===== config.mk =====
export PLATFORM = ihp-sg13g2
export DESIGN_NAME = alu_y_stage
export DESIGN_NICKNAME = d
export VERILOG_FILES = /design/src/rtl/alu_y_stage.sv
export SDC_FILE = /design/constraint.sdc
export NUM_CORES = 1
export LEC_CHECK = 0
export ABC_CLOCK_PERIOD_IN_PS = 3600
export BUFFER_PORTS_ARGS = -buffer_cell sg13g2_buf_2
export CORE_ASPECT_RATIO = 1.1
export CORE_UTILIZATION = 55
export CTS_BUF_LIST = sg13g2_buf_16
export DETAILED_ROUTE_END_ITERATION = 12
export PLACE_DENSITY = 0.82
export RECOVER_POWER = 100
export SLEW_MARGIN = 20
export SYNTH_ARGS = -nofsm -noshare
export SYNTH_HDL_FRONTEND = slang
export SYNTH_SLANG_ARGS = --single-unit

===== constraint.sdc =====
create_clock -name clk -period 3.6 [get_ports clk]
set_input_delay 0 -clock clk [delete_from_list [all_inputs] [get_ports clk]]
set_output_delay 0 -clock clk [all_outputs]
set_load 0.05 [all_outputs]

===== src/rtl/alu_y_stage.sv =====
// Y operand register plus ALU stage feeding the Z result register.
// Optional macro ALU_MUL_EN adds a multi-cycle shift-add MUL (opcode C).
module alu_y_stage #(
  parameter int WIDTH      = 16,
  parameter int MUL_CYCLES = WIDTH
) (
  input  logic             clk,
  input  logic             reset,
  input  logic [WIDTH-1:0] bus_in,
  input  logic             Y_in,
  input  logic [3:0]       alu_op,
  input  logic             alu_start,
  output logic [WIDTH-1:0] to_Z,
  output logic             alu_busy,
  output logic             alu_done,
  output logic [3:0]       flags,
  output logic [WIDTH-1:0] REG_OUT_Y,
  output logic [0:0]       dbg_state
);

  localparam int          MSB     = WIDTH - 1;
  localparam logic [0:0]  ST_IDLE = 1'b0;
  localparam logic [0:0]  ST_MUL  = 1'b1;
  localparam logic [3:0]  OP_MUL  = 4'hC;
  localparam logic [WIDTH:0] ONE  = (WIDTH+1)'(1);

  logic [WIDTH-1:0] y_q, y_d;
  logic [WIDTH-1:0] res_q, res_d;
  logic [3:0]       flags_q, flags_d;
  logic             done_q, done_d;

  logic [WIDTH:0]   sum_w, diff_w, inc_w, dec_w;
  logic [WIDTH-1:0] op_r;
  logic             op_c, op_v;
  logic [3:0]       op_flags;

  // Extra top bit of each extended result is carry-out or borrow.
  assign sum_w  = {1'b0, y_q} + {1'b0, bus_in};
  assign diff_w = {1'b0, y_q} - {1'b0, bus_in};
  assign inc_w  = {1'b0, bus_in} + ONE;
  assign dec_w  = {1'b0, bus_in} - ONE;

  always_comb begin
    op_r = '0;
    op_c = 1'b0;
    op_v = 1'b0;
    case (alu_op)
      4'h0: begin
        op_r = sum_w[MSB:0];
        op_c = sum_w[WIDTH];
        op_v = (y_q[MSB] == bus_in[MSB]) && (sum_w[MSB] != y_q[MSB]);
      end
      4'h1: begin
        op_r = diff_w[MSB:0];
        op_c = diff_w[WIDTH];
        op_v = (y_q[MSB] != bus_in[MSB]) && (diff_w[MSB] != y_q[MSB]);
      end
      4'h2: op_r = y_q & bus_in;
      4'h3: op_r = y_q | bus_in;
      4'h4: op_r = y_q ^ bus_in;
      4'h5: op_r = ~bus_in;
      4'h6: begin
        op_r = {y_q[MSB-1:0], 1'b0};
        op_c = y_q[MSB];
      end
      4'h7: begin
        op_r = {1'b0, y_q[MSB:1]};
        op_c = y_q[0];
      end
      4'h8: begin
        op_r = {y_q[MSB], y_q[MSB:1]};
        op_c = y_q[0];
      end
      4'h9: op_r = bus_in;
      4'hA: begin
        op_r = inc_w[MSB:0];
        op_c = inc_w[WIDTH];
        op_v = !bus_in[MSB] && inc_w[MSB];
      end
      4'hB: begin
        op_r = dec_w[MSB:0];
        op_c = dec_w[WIDTH];
        op_v = bus_in[MSB] && !dec_w[MSB];
      end
      default: op_r = '0;
    endcase
    op_flags = {op_r[MSB], (op_r == '0), op_c, op_v};
  end

`ifdef ALU_MUL_EN
  localparam int CNT_W = (MUL_CYCLES > 1) ? $clog2(MUL_CYCLES) : 1;

  logic [0:0]         state_q, state_d;
  logic [CNT_W-1:0]   cnt_q, cnt_d;
  logic [2*WIDTH-1:0] mcand_q, mcand_d;
  logic [WIDTH-1:0]   mplier_q, mplier_d;
  logic [2*WIDTH-1:0] acc_q, acc_d;
  logic [2*WIDTH-1:0] acc_nx;

  assign acc_nx    = acc_q + (mplier_q[0] ? mcand_q : '0);
  assign alu_busy  = (state_q == ST_MUL);
  assign dbg_state = state_q;
`else
  assign alu_busy  = 1'b0;
  assign dbg_state = ST_IDLE;
`endif

  always_comb begin
    y_d     = Y_in ? bus_in : y_q;
    res_d   = res_q;
    flags_d = flags_q;
    done_d  = 1'b0;
`ifdef ALU_MUL_EN
    state_d  = state_q;
    cnt_d    = cnt_q;
    mcand_d  = mcand_q;
    mplier_d = mplier_q;
    acc_d    = acc_q;
    if (state_q == ST_MUL) begin
      acc_d    = acc_nx;
      mcand_d  = mcand_q << 1;
      mplier_d = mplier_q >> 1;
      cnt_d    = cnt_q + CNT_W'(1);
      if (cnt_q == CNT_W'(MUL_CYCLES - 1)) begin
        res_d   = acc_nx[MSB:0];
        flags_d = {acc_nx[MSB], (acc_nx[MSB:0] == '0),
                   |acc_nx[2*WIDTH-1:WIDTH], |acc_nx[2*WIDTH-1:WIDTH]};
        done_d  = 1'b1;
        cnt_d   = '0;
        state_d = ST_IDLE;
      end
    end else if (alu_start) begin
      if (alu_op == OP_MUL) begin
        mcand_d  = {{WIDTH{1'b0}}, y_q};
        mplier_d = bus_in;
        acc_d    = '0;
        cnt_d    = '0;
        state_d  = ST_MUL;
      end else begin
        res_d   = op_r;
        flags_d = op_flags;
        done_d  = 1'b1;
      end
    end
`else
    if (alu_start) begin
      res_d   = op_r;
      flags_d = op_flags;
      done_d  = 1'b1;
    end
`endif
  end

  always_ff @(posedge clk or negedge reset) begin
    if (!reset) begin
      y_q     <= '0;
      res_q   <= '0;
      flags_q <= '0;
      done_q  <= 1'b0;
    end else begin
      y_q     <= y_d;
      res_q   <= res_d;
      flags_q <= flags_d;
      done_q  <= done_d;
    end
  end

`ifdef ALU_MUL_EN
  always_ff @(posedge clk or negedge reset) begin
    if (!reset) begin
      state_q  <= ST_IDLE;
      cnt_q    <= '0;
      mcand_q  <= '0;
      mplier_q <= '0;
      acc_q    <= '0;
    end else begin
      state_q  <= state_d;
      cnt_q    <= cnt_d;
      mcand_q  <= mcand_d;
      mplier_q <= mplier_d;
      acc_q    <= acc_d;
    end
  end
`endif

  assign to_Z      = res_q;
  assign flags     = flags_q;
  assign alu_done  = done_q;
  assign REG_OUT_Y = y_q;

endmodule


==> metrics.md, run 1 <==
| Metric | Value |
|---|---|
| Yosys cell types | `39` |
| Final ANT Viol Nets | `0` |
| Total of max-cap violations | `0` |
| Slew Limit Fails | `0` |
| Flops & latches, synth | `36` |
| RePlAce Congestion | `0.6391` |
| Worst path arrival time | `2.79 ns` |
| Final net count | `959` |
| Gr usage total | `0.1253` |
| Wirelength per Cell | `28.42 µm` |
| Fmax | `362.3 MHz` |
| I/O pins | `63` |
| Seq pwr share | `0.357` |
| Num CTS Buffers | `9` |
| Die area | `0.02830 mm²` |
| Post-CTS setup buffer count | `0` |
| Hold path startpoint | `bus_in[1]` |
| Max-fanout violation count | `0` |
| Final Hold Vio Count | `0` |
| Hpwl dp | `21,230 µm` |
| Port buffer count | `60` |
| H-tree Lvls | `3` |
| N_taps | `0` |
| Remaining Overflow, GRT | `0` |
| CP Max Fanout | `8` |
| Resize count post-CTS | `0` |
| Final setup skew | `0.01008 ns` |
| Post-CTS Hold Buffers | `1` |
| P_sw | `572.6 µW` |
| Leak pwr | `456.7 nW` |
| Clk network pwr share | `0.306` |
| RSZ-0062 raised after global routing | `false` |
| Clock root buffer | `buf_16` |
| Number of core rows | `36` |
| Largest buffer count on any clock path | `2` |
| R2r setup slk | `0.84 ns` |
| Antenna violations before repair | `0` |
| Share of cells above drive strength 1 | `0.03629` |
| Initial DRC count | `818` |
| Hold Path Stages | `3` |
| Area Overhead vs Synth | `7.027%` |
| HP Class | `in -> reg` |
| Cell Pwr Density | `164.2 mW/mm²` |
| Reg2Reg Depth | `12` |
| Chip Height | `174.7 µm` |
| Design Area, Final | `0.01045 mm²` |
| Total core area | `0.01724 mm²` |
| Cell count after synthesis | `873` |
| Diodes inserted | `0` |
| Post-Syn Area | `0.009760 mm²` |
| Comb power frac | `0.337` |
| CTS tree | `built` |
| Drt pass-1 iters | `5` |
| DR vias | `6,911` |
| Critical path capture point type | `flop` |
| Relative slew slack | `0.8345` |
| Hold Crit Endpoint | `REG_OUT_Y[1]` |
| Seq/Total Area, Yosys | `0.1807` |
| Setup TNS | `0 ns` |
| VDD IR max | `7.666 mV` |
| Later-pin clock latency in the skew report | `0.17 ns` |
| Reg2reg end | `flags[2]` |
| Sw frac | `0.3338` |
| Final period util | `0.7668` |
| DIE WIDTH | `162.0 µm` |
| Starting Density | `0.5660` |
| R2r startpoint | `REG_OUT_Y[0]` |
| DR vias/cell | `7.376` |
| Syn Area/Cell | `11.18 µm²` |
| Crit path required time | `3.63 ns` |
| Placed instance area | `0.01009 mm²` |
| Startpoint types | `flop` |
| WS Path Type | `reg -> reg` |
| Internal Power | `1.142 mW` |
| Syn. warnings | `1` |
| Clk slew on worst S/H paths | `0.03 ns` |
| Tightest Pin Transition | `0.4149 ns` |
| Final worst path period need | `2.761 ns` |
| Final setup viols | `0` |
| Outcome | `finished clean` |
| Fillers | `1,057` |
| First-pass GRT wire length | `41,620 µm` |
| Largest net degree at the start of global routing | `9` |
| Clock Sinks | `36` |
| Power consumption | `1.715 mW` |
| Number of global-route vias before repair | `6,339` |
| DRC | `0` |
| Drt total wl | `26,630 µm` |
[layout make-up]
class	count	area [µm²]	area share
sequential	36	1764	0.1688
clock buffer	9	408.2	0.03908
tie	2	14.52	0.001390
timing repair buffer	153	1154	0.1105
multi-input combinational	707	6942	0.6646
inverter	26	141.5	0.01355
clock inverter	4	21.77	0.002084
[worst max-delay path by stage]
stage | startpoint | cells after the start | endpoint | slack, ns
finish | REG_OUT_Y[0] | 12 | flags[2] | 0.84
global placement | REG_OUT_Y[0] | 13 | flags[2] | 1.09
CTS | REG_OUT_Y[0] | 13 | flags[2] | 1.01
detailed placement | REG_OUT_Y[0] | 13 | flags[2] | 1.03
global route | REG_OUT_Y[0] | 13 | flags[2] | 0.61
floorplan | REG_OUT_Y[2] | 15 | flags[2] | 1.41
[cells by family (layout without fill, tap and decap cells)]
group,Yosys count,count (layout),share of synthesized area
compound gates,245,245,0.2594
xor+xnor,24,24,0.03570
buf+inv,129,192,0.1056
flops,36,36,0.1807
mux,23,23,0.04481
other cells,1,2,0.0007437
simple gates,415,415,0.3730
[power groups by stage]
stage | Sequential [mW] | Combinational (mW) | Clock, mW
final | 0.613 | 0.578 | 0.524
after global routing | 0.618 | 0.624 | 0.548
after CTS | 0.614 | 0.581 | 0.530
after detailed placement | 0.617 | 0.576 | 0
after global placement | 0.616 | 0.571 | 0
after floorplan | 0.686 | 0.359 | 0
[placed cells by master (no fill, tap or decap)]
| master | count |
|---|---|
| nand2_1 | 94 |
| and3_2 | 1 |
| nand3_1 | 38 |
| and3_1 | 7 |
| mux2_1 | 22 |
| a21o_2 | 1 |
| nand2b_1 | 28 |
| tielo | 2 |
| nor4_1 | 13 |
| nor3_1 | 33 |
| or3_1 | 4 |
| or4_1 | 6 |
| and4_1 | 6 |
| or2_1 | 18 |
| a22oi_1 | 32 |
| xor2_1 | 12 |
| a21oi_1 | 69 |
| a221oi_1 | 30 |
| nand2b_2 | 1 |
| a21oi_2 | 2 |
| o21ai_1 | 94 |
| dfrbpq_1 | 36 |
| a21o_1 | 17 |
| nor2_1 | 90 |
| buf_1 | 133 |
| dlygate4sd3_1 | 1 |
| buf_16 | 9 |
| inv_1 | 30 |
| nand3b_1 | 5 |
| nor2b_1 | 27 |
| xnor2_1 | 12 |
| mux4_1 | 1 |
| buf_2 | 19 |
| nand4_1 | 19 |
| nor4_2 | 1 |
| and2_1 | 24 |
[metal layers]
metal,vias to the layer above,routed length (µm),track usage
Metal1,3208,-,-
Metal2,3100,11050,0.2985
Metal3,569,12010,0.2002
Metal4,34,3336,0.01386
Metal5,-,229,0
[critical path: stages, from the launching register on]
cell and delay, ns:
dfrbpq_1 0.24, buf_1 0.17, a21o_2 0.18, a221oi_1 0.31, o21ai_1 0.25, nand2_1 0.13
o21ai_1 0.13, a21oi_1 0.30, mux2_1 0.23, a221oi_1 0.26, and4_1 0.21, nand4_1 0.11
o21ai_1 0.11
[registers in the layout, summed over array words and instances, names as in the netlist]
register	cells
alu_done	1
REG_OUT_Y	16
flags	3
to_Z	16
[through the flow]
stage,setup WS (ns),utilization,cells,hold slack (ns)
after floorplan,1.406,-,874,0.03223
after global placement,1.089,0.5851,923,0.1677
after detailed placement,1.034,0.5851,923,0.1704
after CTS,1.013,0.6110,937,0.01426
after global routing,0.6077,0.6057,937,0.02960
final,0.8395,0.6057,937,0.03844
[synth_stat cells, drive strengths merged]
| master | count | area share |
|---|---|---|
| or2 | 18 | 0.017 |
| nand3b | 5 | 0.0065 |
| xor2 | 12 | 0.018 |
| nand3 | 38 | 0.035 |
| mux2 | 22 | 0.041 |
| nor3 | 33 | 0.031 |
| and4 | 6 | 0.0089 |
| nor2 | 90 | 0.067 |
| a21oi | 71 | 0.068 |
| o21ai | 94 | 0.087 |
| a21o | 18 | 0.024 |
| a22oi | 32 | 0.036 |
| inv | 26 | 0.015 |
| tielo | 1 | 0.00074 |
| mux4 | 1 | 0.0039 |
| and2 | 24 | 0.022 |
| or4 | 6 | 0.0089 |
| nor2b | 27 | 0.025 |
| nand2b | 29 | 0.028 |
| xnor2 | 12 | 0.018 |
| or3 | 4 | 0.0052 |
| nor4 | 14 | 0.017 |
| nand2 | 94 | 0.070 |
| a221oi | 30 | 0.045 |
| and3 | 8 | 0.010 |
| dfrbpq | 36 | 0.18 |
| buf | 103 | 0.091 |
| nand4 | 19 | 0.021 |
Note: power is estimated with default switching activity, not from simulation.
==> run 2: changes to the inputs <==
--- a/config.mk
+++ b/config.mk
@@ -5,13 +5,13 @@
 export SDC_FILE = /design/constraint.sdc
 export NUM_CORES = 1
 export LEC_CHECK = 0
-export ABC_CLOCK_PERIOD_IN_PS = 3600
+export ABC_CLOCK_PERIOD_IN_PS = 2320
 export BUFFER_PORTS_ARGS = -buffer_cell sg13g2_buf_2
 export CORE_ASPECT_RATIO = 1.1
 export CORE_UTILIZATION = 55
 export CTS_BUF_LIST = sg13g2_buf_16
 export DETAILED_ROUTE_END_ITERATION = 12
-export PLACE_DENSITY = 0.82
+export PLACE_DENSITY = 0.85
 export RECOVER_POWER = 100
 export SLEW_MARGIN = 20
 export SYNTH_ARGS = -nofsm -noshare
==> constraint.sdc (replaced) <==
create_clock -name clk -period 2.32 [get_ports clk]
set_input_delay 0 -clock clk [delete_from_list [all_inputs] [get_ports clk]]
set_output_delay 0 -clock clk [all_outputs]
set_load 0.05 [all_outputs]
==> metrics.md, run 2 (synthesized netlist as in run 1, its figures left out) <==
| Metric | Value |
|---|---|
| Outcome | `finished clean` |
| Worst hold margin | `0.04390 ns` |
| Clock Sinks | `36` |
| Num CTS Buffers | `9` |
| Die area | `0.02830 mm²` |
| Initial DRC count | `731` |
| I/O pins | `63` |
| Metal4 global-route usage | `0.007718` |
| Final setup viols | `0` |
| Critical Path Max Stage Delay | `0.26 ns` |
| R2r startpoint | `REG_OUT_Y[0]` |
| Register area | `0.001765 mm²` |
| Final period util | `0.9793` |
| Clock root buffer | `buf_16` |
| DRC | `0` |
| Placed Cells | `943` |
| Antenna violations before repair | `0` |
| Non-filler cells, final | `967` |
| Chip Height | `174.7 µm` |
| RePlAce Congestion | `0.5524` |
| Commonest non-fill, non-tap cell in the layout | `buf_1` |
| Relative slew slack | `0.7957` |
| Final Core Density | `0.6209` |
| Final ANT Viol Nets | `0` |
| Hpwl dp | `20,900 µm` |
| Tightest Pin Transition | `0.5122 ns` |
| DIE WIDTH | `162.0 µm` |
| DR vias/cell | `7.190` |
| Gr usage total | `0.1222` |
| Later-pin clock latency in the skew report | `0.16 ns` |
| Crit path required time | `2.35 ns` |
| Final net count | `989` |
| Slew Limit Fails | `0` |
| Footprint of the multi-input gates | `0.006969 mm²` |
| Port buffer count | `60` |
| Critical path capture point type | `flop` |
| Crit path cell chain | `a21o_2 -> a221oi_1 -> o21ai_1 -> nand2_2 -> o21ai_1 -> a21oi_2 -> buf_1 -> o21ai_1 -> nand2_1 -> mux2_1 -> a221oi_1 -> buf_2 -> nand4_1 -> o21ai_1` |
| CP startpoint | `REG_OUT_Y[0]` |
| Drt total wl | `26,440 µm` |
| Cell Pwr Density | `249.4 mW/mm²` |
| GR Util Metal3 | `0.1908` |
| Startpoint types | `flop` |
| CTS tree | `built` |
| Share of cells above drive strength 1 | `0.05688` |
| VDD IR max | `4.651 mV` |
| Clk slew on worst S/H paths | `0.02 ns` |
| Hold path startpoint | `bus_in[5]` |
| GRT Metal2 Usage | `0.3026` |
| Final Hold Vio Count | `0` |
| Critical Path Most Common Cell | `o21ai_1` |
| CP Max Fanout | `6` |
| Most used routing layer | `Metal2` |
| Most frequent cells in the layout | `151 x buf_1, 94 x o21ai_1, 93 x nand2_1` |
| Final setup skew | `0.002651 ns` |
| WS Path Type | `reg -> reg` |
| Total of max-cap violations | `0` |
| Starting Density | `0.5660` |
| Area Overhead vs Synth | `9.705%` |
| N_taps | `0` |
| Remaining Overflow, GRT | `0` |
| Diodes inserted | `0` |
| Number of core rows | `36` |
| First-pass GRT wire length | `40,560 µm` |
| Max-fanout violation count | `0` |
| Setup TNS | `0 ns` |
| Fillers | `1,013` |
| Wirelength per Cell | `27.35 µm` |
| Number of global-route vias before repair | `6,211` |
| Leak pwr | `451.9 nW` |
| Fmax | `440.1 MHz` |
| Largest buffer count on any clock path | `2` |
| Largest net degree at the start of global routing | `9` |
| Worst path arrival time | `2.30 ns` |
| H-tree Lvls | `3` |
| HP Class | `in -> reg` |
| Slowest CP cell | `o21ai_1` |
| Total core area | `0.01724 mm²` |
| RSZ-0062 raised after global routing | `true` |
| DR vias | `6,953` |
| Drt pass-1 iters | `5` |
| Final worst path period need | `2.272 ns` |
run 2: cell types whose count changed in the layout (fill, tap and decap cells not counted), moves of 3 or more:
cell     change
a21oi_1      -3
a21oi_2      +3
buf_2       +13
buf_1       +18
run 2: worst paths after layout:
path                            endpoint  cells past startpoint  slack, ns
max in group asynchronous  REG_OUT_Y[11]                      3       1.69
min reg2reg                     flags[2]                      2       0.29
min                         REG_OUT_Y[5]                      3       0.04
min in group asynchronous   REG_OUT_Y[2]                      1       0.12
max reg2reg                     flags[2]                     14       0.05
max                             flags[2]                     14       0.05
run 2: timing repair:
action | 4_1_cts | 5_1_grt
endpoints found under the hold margin | 0 | 0
hold buffers | 0 | 0
endpoints found under the setup margin | 0 | 5
resized for setup | 0 | 6
setup buffers | 0 | 11
run 2: metrics by stage:
step	total power [mW]	worst slack, ns	area [µm²]
global placement	1.839	0.08221	10250
floorplan	1.622	0.1264	9767
global route	2.785	-0.02040	10710
detailed placement	1.853	0.06901	10250
CTS	2.664	0.04988	10680
finish	2.671	0.04800	10710
run 2: report_power, final:
group / total [mW] / switching, mW / internal, mW
registers: 0.954 / 0.0387 / 0.915
logic: 0.914 / 0.605 / 0.309
clock network: 0.803 / 0.235 / 0.568
run 2: area by class of cell:
class / count / area share
Tie cell: 2 / 0.001356
Clock inverter: 4 / 0.002034
Multi-Input combinational cell: 707 / 0.6509
Timing Repair Buffer: 183 / 0.1295
Inverter: 26 / 0.01322
Clock buffer: 9 / 0.03813
Sequential cell: 36 / 0.1649
run 2: per-layer routing:
metal / vias to the layer above / routed length (µm) / part of all wire
Metal4: 8 / 3034 / 0.11
Metal2: 3130 / 11520 / 0.44
Metal3: 548 / 11860 / 0.45
Metal1: 3267 / - / -
Metal5: - / 31 / 0.0012
run 2: worst max-delay path, delay by kind of cell, from the launching register on:
kind | cells | cell delay [ns]
AND/OR/NAND/NOR | 3 | 0.32
multiplexers | 1 | 0.14
AO/OA/AOI/OAI | 8 | 1.24
flip-flops | 1 | 0.23
buffers and inverters | 2 | 0.22
==> run 3: changes to the inputs <==
--- a/config.mk
+++ b/config.mk
@@ -11,6 +11,7 @@
 export CORE_UTILIZATION = 55
 export CTS_BUF_LIST = sg13g2_buf_16
 export DETAILED_ROUTE_END_ITERATION = 12
+export HOLD_SLACK_MARGIN = 0.06
 export PLACE_DENSITY = 0.85
 export RECOVER_POWER = 100
 export SLEW_MARGIN = 20
==> metrics.md, run 3 (synthesized netlist as in run 1, its figures left out) <==
| Metric | Value |
|---|---|
| Outcome | `finished clean` |
| Leak pwr | `447.1 nW` |
| Clk slew on worst S/H paths | `0.02 ns` |
| Final Core Density | `0.6284` |
| DIE WIDTH | `162.0 µm` |
| Critical path capture point type | `flop` |
| Antenna violations before repair | `0` |
| Remaining Overflow, GRT | `0` |
| Hold path startpoint | `bus_in[14]` |
| Drt pass-1 iters | `5` |
| Final period util | `0.9897` |
| I/O pins | `63` |
| Starting Density | `0.5660` |
| Hpwl dp | `20,900 µm` |
| Clock root buffer | `buf_16` |
| N_taps | `0` |
| Chip Height | `174.7 µm` |
| Final setup viols | `0` |
| CP Max Fanout | `6` |
| Gr usage total | `0.1224` |
| Largest buffer count on any clock path | `2` |
| Max-fanout violation count | `0` |
| Cell Pwr Density | `247.1 mW/mm²` |
| Reg2Reg Depth | `14` |
| DR vias/cell | `7.196` |
| Final ANT Viol Nets | `0` |
| WS Path Type | `in -> reg` |
| Total of max-cap violations | `0` |
| H-tree Lvls | `3` |
| Diodes inserted | `0` |
| Die area | `0.02830 mm²` |
| Final Hold Vio Count | `0` |
| Worst path arrival time | `2.33 ns` |
| Final setup skew | `0.002591 ns` |
| RSZ-0062 raised after global routing | `true` |
| Startpoint types | `input pin` |
| Number of core rows | `36` |
| Most frequent cells in the layout | `140 x buf_1, 94 x o21ai_1, 93 x nand2_1` |
| DR vias | `7,002` |
| HP Class | `in -> reg` |
| Num CTS Buffers | `9` |
| Clock Sinks | `36` |
| RePlAce Congestion | `0.5524` |
| Crit path required time | `2.35 ns` |
| Total core area | `0.01724 mm²` |
| Fillers | `1,001` |
| First-pass GRT wire length | `40,650 µm` |
| Drt total wl | `26,410 µm` |
| Fmax | `435.5 MHz` |
| Largest net degree at the start of global routing | `9` |
| Commonest non-fill, non-tap cell in the layout | `buf_1` |
| Number of global-route vias before repair | `6,245` |
| Slew Limit Fails | `0` |
| Final worst path period need | `2.296 ns` |
| Initial DRC count | `746` |
| Relative slew slack | `0.8003` |
| Hold Path Stages | `2` |
| Wirelength per Cell | `27.14 µm` |
| VDD IR max | `4.649 mV` |
| DRC | `0` |
| Share of cells above drive strength 1 | `0.06783` |
| CP startpoint | `bus_in[6]` |
| Tightest Pin Transition | `0.5008 ns` |
| Port buffer count | `60` |
| Final net count | `995` |
| R2r startpoint | `REG_OUT_Y[0]` |
| Power consumption | `2.677 mW` |
| Area Overhead vs Synth | `11.02%` |
| Later-pin clock latency in the skew report | `0.16 ns` |
| CTS tree | `built` |
==> run 3: changes by cell type in the layout (fill, tap and decap cells not counted) <==
cell,previous run,this run
buf_1,151,140
buf_2,32,42
dlygate4sd3_1,0,7
nor2_1,90,89
nor2_2,0,1
==> run 3: final cells by class <==
| type | instances | area [µm²] | share of cell area |
|---|---|---|---|
| clock buffers | 9 | 408.2 | 0.03768 |
| clock inverters | 4 | 21.77 | 0.002009 |
| inverters | 26 | 141.5 | 0.01306 |
| multi-input cells | 707 | 6973 | 0.6435 |
| flip-flops and latches | 36 | 1765 | 0.1629 |
| tie cells | 2 | 14.52 | 0.001340 |
| repair buffers | 189 | 1511 | 0.1395 |
==> run 3: report_power, final <==
group / internal (mW) / switching, mW
Clock: 0.568 / 0.231
Combinational: 0.317 / 0.606
Sequential: 0.915 / 0.0389
==> run 3: worst paths after layout <==
check / to / slack [ns]
setup reg to reg: flags[2] / 0.06
hold / removal: REG_OUT_Y[14] / 0.09
hold reg to reg: flags[2] / 0.29
max in group asynchronous: REG_OUT_Y[11] / 1.32
setup / recovery: flags[2] / 0.02
min in group asynchronous: REG_OUT_Y[2] / 0.48
==> run 3: routing by layer <==
| layer | vias up | share of wire | wire, µm | global-route usage |
|---|---|---|---|---|
| Metal5 | - | 0.0048 | 126 | 0.0001256 |
| Metal4 | 20 | 0.12 | 3122 | 0.007718 |
| Metal3 | 592 | 0.44 | 11680 | 0.1909 |
| Metal2 | 3108 | 0.43 | 11480 | 0.3034 |
| Metal1 | 3282 | - | - | - |
==> run 3: worst max-delay path, cell delays in order <==
cell	delay (ns)
dlygate4sd3_1	0.36
buf_2	0.10
xor2_1	0.15
nor3_1	0.26
nor2_1	0.10
o21ai_1	0.09
and4_2	0.21
o21ai_1	0.16
a22oi_1	0.17
nor2_1	0.10
mux2_1	0.14
a221oi_1	0.15
buf_2	0.13
nand4_1	0.11
o21ai_1	0.10
==> run 3: what timing repair did <==
item / CTS / global route
setup buffers: 0 / 10
hold buffers: 7 / 0
endpoints found under the hold margin: 9 / 0
gates resized for setup: 0 / 9
setup endpoints to repair: 0 / 5
==> run 3: stage by stage <==
stage / worst slack (ns) / area, µm² / std cells / hold WS, ns / TNS, ns
floorplan: 0.1264 / 9767 / 874 / 0.03223 / 0
global placement: 0.08221 / 10250 / 943 / 0.1994 / 0
detailed placement: 0.06901 / 10250 / 943 / 0.2045 / 0
CTS: 0.04988 / 10790 / 963 / 0.06704 / 0
global route: -0.01879 / 10840 / 973 / 0.08194 / -0.01879
finish: 0.02381 / 10840 / 973 / 0.09338 / 0
